### src/rtl/coin_pkg.sv
// Shared constants, FSM encoding and pixel payload for the coin sprite drawer.
package coin_pkg;

  localparam int unsigned X_W       = 8;
  localparam int unsigned Y_W       = 7;
  localparam int unsigned COL_W     = 3;
  localparam int unsigned SCREEN_W  = 160;
  localparam int unsigned SCREEN_H  = 120;
  localparam int unsigned COIN_SIZE = 4;
  localparam int unsigned STEP      = 1;
  localparam int unsigned START_X   = 78;
  localparam int unsigned SCAN_W    = $clog2(COIN_SIZE);
  localparam int unsigned K_W       = 2 * SCAN_W;
  localparam int unsigned MAX_X     = SCREEN_W - COIN_SIZE;
  localparam int unsigned MAX_Y     = SCREEN_H - COIN_SIZE;

  localparam logic [COL_W-1:0] COLOUR_BG   = 3'b000;
  localparam logic [COL_W-1:0] COLOUR_COIN = 3'b110;

  typedef enum logic [2:0] {
    S_IDLE   = 3'd0,
    S_ERASE  = 3'd1,
    S_UPDATE = 3'd2,
    S_DRAW   = 3'd3,
    S_DONE   = 3'd4
  } state_t;

  typedef struct packed {
    logic             plot;
    logic [X_W-1:0]   x;
    logic [Y_W-1:0]   y;
    logic [COL_W-1:0] colour;
  } pixel_t;

endpackage

### src/rtl/sprite_scan_counter.sv
// Row-major pixel index over a COIN_SIZE x COIN_SIZE sprite; wraps to 0 after the last pixel.
module sprite_scan_counter
  import coin_pkg::*;
(
  input  logic              clk,
  input  logic              rst_n,
  input  logic              clear,
  input  logic              enable,
  output logic [SCAN_W-1:0] col,
  output logic [SCAN_W-1:0] row,
  output logic              last
);

  logic [K_W-1:0] k;

  always_ff @(posedge clk or negedge rst_n) begin
    if (!rst_n) begin
      k <= '0;
    end else if (clear) begin
      k <= '0;
    end else if (enable) begin
      k <= k + K_W'(1);
    end
  end

  assign col  = k[SCAN_W-1:0];
  assign row  = k[K_W-1:SCAN_W];
  assign last = (k == {K_W{1'b1}});

endmodule

### src/rtl/coin_draw_controller.sv
// Per-frame erase / step-down / redraw of the coin sprite on a one-pixel-per-clock write port.
module coin_draw_controller
  import coin_pkg::*;
(
  input  logic             clk,
  input  logic             resetn,
  input  logic             plot_req,
  input  logic             spawn,
  input  logic [X_W-1:0]   spawn_x,
  output logic [X_W-1:0]   vga_x,
  output logic [Y_W-1:0]   vga_y,
  output logic [COL_W-1:0] vga_colour,
  output logic             vga_plot,
  output logic             busy,
  output logic             done,
  output logic             missed,
  output logic [X_W-1:0]   coin_x,
  output logic [Y_W-1:0]   coin_y
);

  state_t            state, state_n;
  logic              pending, pending_n;
  logic              wrap, wrap_n;
  logic [X_W-1:0]    coin_x_n;
  logic [Y_W-1:0]    coin_y_n;
  logic              scan_clear, scan_en;
  logic [SCAN_W-1:0] col, row;
  logic              last;
  logic [K_W-1:0]    k_nxt;
  logic [Y_W:0]      y_sum;
  logic [X_W-1:0]    spawn_clamped;
  pixel_t            pix_n, pix_q;
  logic              busy_n, done_n, missed_n;

  sprite_scan_counter u_scan (
    .clk    (clk),
    .rst_n  (resetn),
    .clear  (scan_clear),
    .enable (scan_en),
    .col    (col),
    .row    (row),
    .last   (last)
  );

  assign y_sum         = {1'b0, coin_y} + (Y_W+1)'(STEP);
  assign spawn_clamped = (spawn_x > X_W'(MAX_X)) ? X_W'(MAX_X) : spawn_x;

  // Next state, position and pending flag
  always_comb begin
    state_n    = state;
    pending_n  = pending;
    wrap_n     = wrap;
    coin_x_n   = coin_x;
    coin_y_n   = coin_y;
    scan_clear = 1'b0;
    scan_en    = 1'b0;
    case (state)
      S_IDLE: begin
        scan_clear = 1'b1;
        if (spawn) begin
          coin_x_n = spawn_clamped;
          coin_y_n = '0;
        end
        if (spawn && plot_req) begin
          pending_n = 1'b1;
        end else if (plot_req || pending) begin
          state_n   = S_ERASE;
          pending_n = 1'b0;
        end
      end
      S_ERASE: begin
        scan_en   = 1'b1;
        pending_n = pending | plot_req;
        if (last) state_n = S_UPDATE;
      end
      S_UPDATE: begin
        pending_n = pending | plot_req;
        state_n   = S_DRAW;
        if (y_sum > (Y_W+1)'(MAX_Y)) begin
          coin_y_n = '0;
          wrap_n   = 1'b1;
        end else begin
          coin_y_n = y_sum[Y_W-1:0];
          wrap_n   = 1'b0;
        end
      end
      S_DRAW: begin
        scan_en   = 1'b1;
        pending_n = pending | plot_req;
        if (last) state_n = S_DONE;
      end
      S_DONE: begin
        pending_n = plot_req;
        state_n   = pending ? S_ERASE : S_IDLE;
      end
      default: state_n = S_IDLE;
    endcase
  end

  // Outputs are registered from the next state so the first write lands one cycle after the request
  always_comb begin
    k_nxt    = (state_n == state) ? ({row, col} + K_W'(1)) : '0;
    pix_n    = '0;
    busy_n   = (state_n != S_IDLE);
    done_n   = (state_n == S_DONE);
    missed_n = (state_n == S_DONE) && wrap;
    if (state_n == S_ERASE || state_n == S_DRAW) begin
      pix_n.plot   = 1'b1;
      pix_n.x      = X_W'({1'b0, coin_x_n} + (X_W+1)'(k_nxt[SCAN_W-1:0]));
      pix_n.y      = Y_W'({1'b0, coin_y_n} + (Y_W+1)'(k_nxt[K_W-1:SCAN_W]));
      pix_n.colour = (state_n == S_DRAW) ? COLOUR_COIN : COLOUR_BG;
    end
  end

  always_ff @(posedge clk or negedge resetn) begin
    if (!resetn) begin
      state   <= S_IDLE;
      pending <= 1'b0;
      wrap    <= 1'b0;
      coin_x  <= X_W'(START_X);
      coin_y  <= '0;
      pix_q   <= '0;
      busy    <= 1'b0;
      done    <= 1'b0;
      missed  <= 1'b0;
    end else begin
      state   <= state_n;
      pending <= pending_n;
      wrap    <= wrap_n;
      coin_x  <= coin_x_n;
      coin_y  <= coin_y_n;
      pix_q   <= pix_n;
      busy    <= busy_n;
      done    <= done_n;
      missed  <= missed_n;
    end
  end

  assign vga_plot   = pix_q.plot;
  assign vga_x      = pix_q.x;
  assign vga_y      = pix_q.y;
  assign vga_colour = pix_q.colour;

endmodule

### config.mk
export PLATFORM = asap7
export DESIGN_NAME = coin_draw_controller
export DESIGN_NICKNAME = d
export VERILOG_FILES = /design/src/rtl/coin_pkg.sv /design/src/rtl/sprite_scan_counter.sv /design/src/rtl/coin_draw_controller.sv
export SDC_FILE = /design/constraint.sdc
export NUM_CORES = 1
export LEC_CHECK = 0
export ABC_AREA = 0
export BUFFER_PORTS_ARGS = -buffer_cell BUFx2_ASAP7_75t_R
export CAP_MARGIN = 20
export CORE_UTILIZATION = 51
export CORNER = BC
export DETAILED_ROUTE_END_ITERATION = 8
export PLACE_DENSITY = 0.71
export REMOVE_ABC_BUFFERS = 1
export SLEW_MARGIN = 20
export SYNTH_ARGS = -nofsm -noshare
export SYNTH_HDL_FRONTEND = slang
export SYNTH_HIERARCHICAL = 1
export SYNTH_MINIMUM_KEEP_SIZE = 0
export SYNTH_SLANG_ARGS = --single-unit
export TNS_END_PERCENT = 5
### constraint.sdc
# times in ps, capacitances in fF
create_clock -name clk -period 480 [get_ports clk]
set_clock_uncertainty 20 [all_clocks]
set_input_delay 96 -clock clk [delete_from_list [all_inputs] [get_ports clk]]
set_output_delay 96 -clock clk [all_outputs]
set_load 1 [all_outputs]
# Word-level counts from Yosys, hierarchy flattened
# Cells that the tools add are included.
dict set report totals {
  register_bits 46
  input_bits 12
  out_inout_bits 37
  word_cells 64
}
dict set report classes {
  n_addsub 4
  magnitude_cmp 2
  eq_ne 10
  muxes 23
  bitwise_logic 1
  reduce_logical 11
}
# cell count
set op_table {}
lappend op_table {{$mux 8} 3}
lappend op_table {{$mux 19} 1}
lappend op_table {{$mux 3} 5}
lappend op_table {{$pmux 3 s5} 1}
lappend op_table {{$mux 7} 2}
lappend op_table {{$pmux 7 s2} 1}
lappend op_table {{$mux 4} 3}
lappend op_table {{$eq 3x2->1 const B} 3}
lappend op_table {{$add 7x1->8 const B} 1}
lappend op_table {{$add 8x2->8} 1}
lappend op_table {{$gt 8x7->1 const B} 1}
lappend op_table {{$gt 8x8->1 const B} 1}
lappend op_table {{$add 7x2->7} 1}
lappend op_table {{$eq 3x1->1 const B} 2}
lappend op_table {{$eq 3x3->1 const B} 2}
lappend op_table {{$mux 1} 6}
lappend op_table {{$reduce_bool 3->1} 2}
lappend op_table {{$add 4x1->4 const B} 1}
lappend op_table {{$eq 4x4->1 const B} 1}
lappend op_table {{$eq 3x3->1} 1}
lappend op_table {{$logic_not 3->1} 1}
lappend op_table {{$ne 3x3->1 const B} 1}
lappend op_table {{$pmux 1 s3} 1}
lappend op_table {{$reduce_or 3->1} 1}
lappend op_table {{other kinds (6)} 8}

# Logic depth before layout (Yosys ltp)
# Gate-level depths: netlist of run 1.
dict set report depth {
  ltp_word 8
  mapped_depth 13
  ltp_nobuf 13
}

# By module
# The synthesis of run 1 kept the hierarchy.
# module instances cells_per_inst area_per_inst_um2 seq_area_each_um2
set by_module_without_submodules {}
lappend by_module_without_submodules {coin_draw_controller 1 245 32.382 14.405}
lappend by_module_without_submodules {sprite_scan_counter 1 24 3.106 1.516}

# Least setup slack after synthesis of run 1
# Ideal clock, no wire load.
dict set report synth_timing {
  kind {in2reg}
  from {input port spawn_x[6]}
  to {register pix_q (netlist bit vga_x[7])}
  setup_time_ps 14.6
  arrival_time_ps 323.4
  required_ps 445.4
  path_slack_ps 122.1
  stages 11
  path_buffers 0
  path_cell_list {OR2x2 > OA21x2 > OA21x2 > AO21x1 > OR3x1 > INVx1 > FAx1 > OR5x2 > OR4x2 > XNOR2x1 > AND2x4}
}
# item line
set synth_rtl {}
lappend synth_rtl {{start, declared} coin_draw_controller.sv:9} ;# input logic [X_W-1:0] spawn_x,
lappend synth_rtl {{end signal, assigned} coin_draw_controller.sv:132} ;# pix_q <= pix_n;
lappend synth_rtl {{end, declared} coin_draw_controller.sv:32} ;# pixel_t pix_n, pix_q;

==> impl_metrics.tcl, run 1 <==
set metrics [dict create \
    wl_per_cell_um 1.46 \
    clk_latency_ps 39 \
    critPathCaptureType "flip-flop" \
    rows 30 \
    min_from "coin_x[1]" \
    clkTransAtPathRegs_ps 26 \
    num-fill-cells 420 \
    synth_seq_cells 42 \
    synth_top_area_cell "DFFASRHQNx1" \
    slowest_stage "DFFASRHQNx1" \
    port_buffers 47 \
    syn_avg_cell_area_sq_um 0.132 \
    syn_area_sq_um 35.5 \
    grt_pass1_vias 2296 \
    min_period_ps 357 \
    cap_viol_max_count 0 \
    synth_top_area_share_pct 44.9 \
    critical_path_buf_inv_count 1 \
    status "finished clean" \
    finalCritPeriodShare_pct 74.4 \
    synth_compound_area_share_pct 14.4 \
    holdPathEnd "coin_x[1]" \
    ys_types 42 \
    die_h_um 10.3 \
    synthSimpleGateAreaFrac_pct 23.9 \
    synthAdderAreaFrac_pct 1.15 \
    critical-path-max-stage-delay_ps 67 \
    setup_viol 0 \
    synth_xor_area_share_pct 4.11 \
    grt_pass1_wl_mm 1.02 \
    tightest_slew_ps 161 \
    dr.pass1.iters 4 \
    dr.first_iter.drc_count 78 \
    place_congestion 0.535 \
    synth.yosys.warnings 33 \
    layout.nets 366 \
    finalPower_mw 0.161 \
    num_vias 2471 \
    track_usage_pct 7.26 \
    die_x_um 10.3 \
    min_path_type "flip-flop to flip-flop" \
    crit_start "done" \
    postRouteAntennaNets 0 \
    ys_seq_area_share_pct 44.9 \
    holdBufCountCts 0 \
    cts.repair.resized 0 \
    r2r_slack_ps 123 \
    globalRouteOverflowTotal 0 \
    grt_max_degree 43 \
    p_leak_nw 23.9 \
    io_pins 49 \
    cp_max_fo 10 \
    synthCells 269 \
    drv_slew 0 \
    numCtsBuffers 5 \
    synth_comb_area_leader "simple AND/OR/NAND/NOR gates" \
    clk_path_buf_depth 2 \
    synth.area.top_cells "DFFASRHQNx1, INVx1, OA21x2" \
    path_cells "AND4x1, OA21x2, AO21x1, OR3x1, INVx1, FAx1, OR5x2, OR4x2, XNOR2x1, AND2x4" \
    path_delay_family "simple AND/OR/NAND/NOR gates" \
    area_delta_synth_final_pct 18.0 \
    hold_violations 0 \
    cts-htree-levels 2 \
    initial_utilization_pct 53.0 \
    ctsRootBufferMaster "BUFx2" \
    fmax_ghz 2.80 \
    cp.arrival_ps 364 \
    crit_required_ps 487 \
    place_hpwl_um 470 \
    holdWs_ps 23.7 \
    cts_sinks 42 \
    reg2regPathDepth 10 \
    rsz0062_at_grt "false" \
    via_per_inst 6.00 \
    crit-reg2reg-capture "vga_x[7]" \
    pwr_density_cell_mw_per_mm2 3840 \
    r2r_start "done" \
    fin_setup_tns_ps 0 \
    cts_tree "done" \
    n_antenna_cell 0 \
    wl_um 601 \
    ir_drop_mv 1.16 \
    post_cts.repair.setup_buffers 0 \
    die_area_sq_um 107 \
    slew_headroom_pct 49.5 \
    core_area_sq_um 66.9 \
    drive_gt1_share_pct 33.2 \
    path_class "flip-flop to flip-flop" \
    drc 0 \
    hold_depth 1 \
    cp-start-kind "flip-flop" \
]
## cells in the mapped netlist, drive strengths merged
cell type and count:
NOR3 1, AO21 10, DFFASRHQN 42, AND2 15
XOR2 1, NAND3 1, NOR2 10, AOI211 1
OR3 13, OA21 20, FA 2, TIEHI 2
TIELO 1, OA211 2, OAI21 7, OAI22 1
AND4 5, OR2 8, AO32 1, OR4 4
NAND2 9, AO22 1, XNOR2 8, AND5 1
INV 66, OR5 5, BUF 11, AND3 17
AOI21 3, AO31 1
## cell usage in the layout (no fill, tap or decap), types with 4 or more instances in the layout
cell type,count
AO21x1,10
OR2x2,7
OA21x2,20
AND2x2,14
BUFx2,54
DFFASRHQNx1,42
NAND2x1,9
OR3x1,11
OR5x1,4
OAI21x1,7
INVx1,63
AND4x1,5
XNOR2x2,7
TIEHIx1,42
NOR2x1,9
AND3x1,16
## registers in the layout, summed over array words and instances (netlist names)
signal,count
vga_y,7
pending,1
wrap,1
u_scan/k,4
coin_x,8
done,1
vga_colour,1
busy,1
vga_x,8
coin_y,7
state,1
vga_plot,1
missed,1
## per-stage QoR
stage / cell area [sq um] / cells / setup WS, ps / utilization [%]
finish: 41.9 / 412 / 123 / 62.6
global route: 41.9 / 412 / 113 / 62.6
CTS: 41.9 / 412 / 126 / 62.6
detailed placement: 41.4 / 405 / 89.7 / 61.8
global placement: 41.4 / 405 / 94.6 / 61.8
floorplan: 36.2 / 298 / 120 / -
## area by class of cell
type                            count  area [sq um]  area share [%]
Tap cell                           60          1.75            4.18
Inverter                           66          2.93            7.00
Sequential cell                    42          15.9            38.0
Tie cell                           43          1.88            4.49
Multi-Input combinational cell    147          15.5            36.9
Timing Repair Buffer               47          3.43            8.18
Clock buffer                        7         0.510            1.22
## per-layer routing
| layer | routed length (um) | global-route usage, % | part of all wire, % | vias to the layer above |
|---|---|---|---|---|
| M1 | - | - | - | 966 |
| M2 | 228 | 16.2 | 38 | 1344 |
| M3 | 295 | 14.3 | 49 | 125 |
| M4 | 50 | 2.62 | 8.3 | 36 |
| M5 | 25 | 2.53 | 4.2 | 0 |
| M6 | 0 | 0 | 0 | 0 |
| M7 | 0 | 0 | 0 | - |
## cell families (layout without fill, tap and decap cells)
| logic type | Yosys count | count (layout) |
|---|---|---|
| and+or+nand+nor | 89 | 89 |
| buffers and inverters | 77 | 120 |
| AOI/OAI and AO/OA | 47 | 47 |
| DFF | 42 | 42 |
| xor gates and xnor gates | 9 | 9 |
| other | 3 | 43 |
| adders and majority gates | 2 | 2 |
## report_power, final
part | internal [mW] | leakage (nW) | switching [mW]
Sequential | 0.0921 | 4.93 | 0.0000000646
Combinational | 0.00279 | 18.6 | 0.00819
Clock | 0.0194 | 0.304 | 0.0384
Total | 0.114 | 23.9 | 0.0466
## worst max-delay path by stage
| stage | endpoint | slack, ps | cells past startpoint |
|---|---|---|---|
| finish | vga_x[7] | 123 | 10 |
| global route | vga_x[7] | 113 | 10 |
| CTS | vga_y[4] | 126 | 11 |
| floorplan | vga_x[7] | 120 | 10 |
| global placement | vga_x[7] | 95 | 11 |
| detailed placement | vga_x[7] | 90 | 11 |
(Power assumes the default switching activity.)
==> inputs of run 2 (changes only) <==
==> constraint.sdc (replaced) <==
# times in ps, capacitances in fF
create_clock -name clk -period 350 [get_ports clk]
set_clock_uncertainty 20 [all_clocks]
set_input_delay 70 -clock clk [delete_from_list [all_inputs] [get_ports clk]]
set_output_delay 70 -clock clk [all_outputs]
set_load 1 [all_outputs]
==> run 2 against run 1 <==
Net effect:
- cell count rose by 2.4%
- register-to-register slack got worse by 110 ps
- clock power rose by 97%
- sequential share of layout area fell by 1.0 points
- critical path type unchanged
==> impl_metrics.tcl, run 2 (synthesis gave the netlist of run 1 again) <==
set metrics [dict create \
    status "finished clean" \
    dr_wl_m4_um 53 \
    via_per_inst 5.94 \
    postRouteAntennaNets 0 \
    holdWs_ps 24.0 \
    cts_tree "done" \
    post_cts.repair.setup_buffers 0 \
    layout.nets 375 \
    io_pins 49 \
    finalInstanceArea_sq_um 43.1 \
    min_period_ps 339 \
    setup_viol 0 \
    wl_m2_um 221 \
    holdBufCountCts 0 \
    place_congestion 0.555 \
    die_area_sq_um 107 \
    rows 30 \
    die_x_um 10.3 \
    drive_gt1_share_pct 35.1 \
    crit_start "state[1]" \
    area_delta_synth_final_pct 21.3 \
    rsz0062_at_grt "false" \
    pwr_density_cell_mw_per_mm2 5940 \
    port_buffers 47 \
    fin_setup_tns_ps 0 \
    min_path_type "flip-flop to flip-flop" \
    cts-htree-levels 2 \
    initial_utilization_pct 53.0 \
    die_h_um 10.3 \
    wl_um 611 \
    clk_latency_ps 40 \
    track_usage_pct 7.16 \
    wl_per_cell_um 1.45 \
    grt_pass1_vias 2322 \
    tightest_slew_ps 140 \
    crit_required_ps 357 \
    grt_pass1_wl_mm 1.01 \
    ctsRootBufferMaster "BUFx2" \
    dpl-instance-area_sq_um 42.2 \
    n_antenna_cell 0 \
    clk_path_buf_depth 2 \
    clkTransAtPathRegs_ps 28 \
    p_leak_nw 25.3 \
    globalRouteOverflowTotal 0 \
    top_layer "M5" \
    r2r_start "state[1]" \
    layout_commonest_cell "INVx1" \
    path_class "flip-flop to flip-flop" \
    cap_viol_max_count 0 \
    dr.pass1.iters 3 \
    min_from "coin_x[1]" \
    core_area_sq_um 66.9 \
    cts_sinks 42 \
    slew_headroom_pct 56.1 \
    cts.repair.resized 0 \
    num_vias 2506 \
    grt_max_degree 43 \
    fmax_ghz 2.95 \
    wl_m3_um 309 \
    numCtsBuffers 5 \
    cp-start-kind "flip-flop" \
    finalCritPeriodShare_pct 96.8 \
    dr.first_iter.drc_count 45 \
    place_hpwl_um 487 \
    cp_max_fo 8 \
    layout.cells.most_common_list "INVx1, BUFx2, DFFASRHQNx1, TIEHIx1, OA21x2" \
    critPathCaptureType "flip-flop" \
    cp.arrival_ps 346 \
    hold_violations 0 \
    drc 0 \
    ir_drop_mv 2.06 \
    final_core_util_pct 64.3 \
    drv_slew 0 \
]
[run 2: worst paths after layout]
check / end / slack (ps) / depth (start not counted)
max: vga_y[4] / 11 / 10
min: coin_x[1] / 24 / 1
max reg2reg: vga_y[4] / 11 / 10
min reg2reg: coin_x[1] / 24 / 1
max in group asynchronous: coin_x[2] / 219 / 1
min in group asynchronous: u_scan/k[0] / 29 / 1
[run 2: area by class of cell]
type                    instances  area (sq um)
fillers                       418          23.9
flip-flops and latches         42          15.9
multi-input cells             147          15.5
repair buffers                 56          4.21
inverters                      66          2.93
tie cells                      43          1.88
well taps                      60          1.75
clock buffers                   8         0.889
[run 2: where the power goes]
part / switching [mW] / internal (mW) / total, mW
sequential: 0.0000000855 / 0.126 / 0.126
combinational: 0.0113 / 0.00383 / 0.0151
clock: 0.0564 / 0.0578 / 0.114
[run 2: per-layer routing]
layer,up-vias,global-route usage [%]
M7,-,0
M6,0,0
M5,0,2.38
M4,31,2.51
M3,142,14.9
M2,1349,15.2
M1,984,-
[run 2: stage by stage]
step | worst slack, ps | std cells | total power, mW
after floorplan | 16.3 | 298 | 0.138
after global placement | 10.2 | 414 | 0.145
after detailed placement | 8.24 | 414 | 0.145
after CTS | 12.3 | 422 | 0.257
after global routing | 3.80 | 422 | 0.263
final | 11.2 | 422 | 0.256
[run 2: critical path, cell delays in order (launching register included)]
cell         delay (ps)
DFFASRHQNx1          65
OR3x4                43
OR3x1                27
AND2x2               17
OA21x2               20
FAx1                 21
INVx1                14
OR5x1                33
NAND3x1              25
AND4x1               25
OA21x2               16
==> inputs of run 3 (changes only) <==
--- a/config.mk
+++ b/config.mk
@@ -8,10 +8,10 @@
 export ABC_AREA = 0
 export BUFFER_PORTS_ARGS = -buffer_cell BUFx2_ASAP7_75t_R
 export CAP_MARGIN = 20
-export CORE_UTILIZATION = 51
+export CORE_UTILIZATION = 55
 export CORNER = BC
 export DETAILED_ROUTE_END_ITERATION = 8
-export PLACE_DENSITY = 0.71
+export PLACE_DENSITY = 0.76
 export REMOVE_ABC_BUFFERS = 1
 export SLEW_MARGIN = 20
 export SYNTH_ARGS = -nofsm -noshare
==> run 3 against run 2 <==
Net effect:
- non-clock buffer count up 3
- count of clock-buffer cells in the layout down 1
- sequential power about the same
- first-iteration DRC count up 38%
- cell count unchanged
- sequential cell count unchanged
- core utilization up 4.7 points
- hold slack better by 0.68 ps
- critical path type unchanged
- largest power group unchanged
==> impl_metrics.tcl, run 3 (synthesis gave the netlist of run 1 again) <==
set metrics [dict create \
    status "finished clean" \
    hold_violations 0 \
    track_usage_pct 7.80 \
    holdPathEnd "coin_x[1]" \
    wl_per_cell_um 1.44 \
    wl_m2_um 215 \
    io_pins 49 \
    drc 0 \
    die_h_um 10.0 \
    ctsRootBufferMaster "BUFx2" \
    initial_utilization_pct 56.7 \
    hold_depth 1 \
    via_per_inst 6.03 \
    wl_m3_um 310 \
    critPathCaptureType "flip-flop" \
    pwr_density_cell_mw_per_mm2 5940 \
    globalRouteOverflowTotal 0 \
    clk_path_buf_depth 2 \
    grt_pass1_vias 2439 \
    layout.cells.most_common_list "INVx1, BUFx2, DFFASRHQNx1, TIEHIx1, OA21x2" \
    layout.nets 378 \
    p_leak_nw 25.6 \
    cap_viol_max_count 0 \
    finalCritPeriodShare_pct 97.0 \
    dr.pass1.iters 3 \
    drive_gt1_share_pct 35.4 \
    dr_wl_m4_um 55 \
    drv_slew 0 \
    place_congestion 0.553 \
    place_hpwl_um 488 \
    die_x_um 10.0 \
    post_cts.repair.setup_buffers 0 \
    path_class "flip-flop to flip-flop" \
    rows 29 \
    postRouteAntennaNets 0 \
    ir_drop_mv 1.62 \
    wl_um 608 \
    cts_sinks 42 \
    clk_latency_ps 40 \
    layout_commonest_cell "INVx1" \
    core_area_sq_um 62.6 \
    min_path_type "flip-flop to flip-flop" \
    cts-htree-levels 2 \
    cp-start-kind "flip-flop" \
    crit-reg2reg-capture "vga_y[4]" \
    cp.arrival_ps 347 \
    rsz0062_at_grt "false" \
    area_delta_synth_final_pct 21.7 \
    fmax_ghz 2.95 \
    n_antenna_cell 0 \
    r2r_start "state[1]" \
    reg2regPathDepth 10 \
    grt_pass1_wl_mm 1.02 \
    port_buffers 47 \
    r2r_slack_ps 11 \
    min_from "coin_x[1]" \
    cts.repair.resized 0 \
    fin_setup_tns_ps 0 \
    tightest_slew_ps 138 \
    slew_headroom_pct 56.9 \
    num_vias 2546 \
    fin_ws_ps 10.6 \
    crit_required_ps 357 \
    cts_tree "done" \
    finalPower_mw 0.257 \
    setup_viol 0 \
    numCtsBuffers 5 \
    cp_max_fo 8 \
    grt_max_degree 43 \
    clkTransAtPathRegs_ps 27 \
    dr.first_iter.drc_count 62 \
    min_period_ps 339 \
    holdBufCountCts 0 \
    place_ws_ps 6.31 \
    die_area_sq_um 101 \
]
-- run 3: layer usage --
metal  global-route usage, %  share of wire [%]  vias to the layer above
M7                         0                  0                        -
M6                         0                  0                        0
M5                      2.81                4.3                        0
M4                      2.57                9.0                       34
M3                      16.6                 51                      136
M2                      16.0                 35                     1387
M1                         -                  -                      989
-- run 3: power breakdown --
group	switching [mW]	internal, mW	total (mW)
Clock	0.0565	0.0581	0.115
Combinational	0.0115	0.00437	0.0159
Sequential	0.0000000768	0.126	0.126
-- run 3: per-stage QoR --
stage / cell area, sq um / instances / hold WS (ps) / util, %
after floorplan: 36.2 / 298 / 22.0 / -
after global placement: 42.4 / 415 / 24.1 / 67.7
after detailed placement: 42.4 / 415 / 24.3 / 67.7
after CTS: 43.2 / 422 / 24.0 / 69.0
after global routing: 43.2 / 422 / 25.5 / 69.0
final: 43.2 / 422 / 24.7 / 69.0
-- run 3: final cells by class --
class,count,area [sq um]
well taps,58,1.69
flip-flops and latches,42,15.9
repair buffers,59,4.48
fillers,359,19.4
multi-input cells,147,15.5
clock buffers,7,0.831
inverters,66,2.93
tie cells,43,1.88
-- run 3: how the worst max path moves through the flow --
stage                     from       end  slack, ps  cells past startpoint
floorplan                spawn  vga_x[7]         16                     10
global route          state[1]  vga_y[4]          3                     10
CTS                   state[1]  vga_y[4]         13                     10
global placement    spawn_x[6]  vga_x[7]          8                     12
detailed placement  spawn_x[6]  vga_x[7]          6                     12
finish                state[1]  vga_y[4]         11                     10
-- run 3: critical path, cell delays in order (launching register included) --
cell	delay (ps)
DFFASRHQNx1	65
OR3x4	44
OR3x1	27
AND2x2	17
OA21x2	20
FAx1	21
INVx1	14
OR5x1	33
NAND3x1	24
AND4x1	24
OA21x2	15
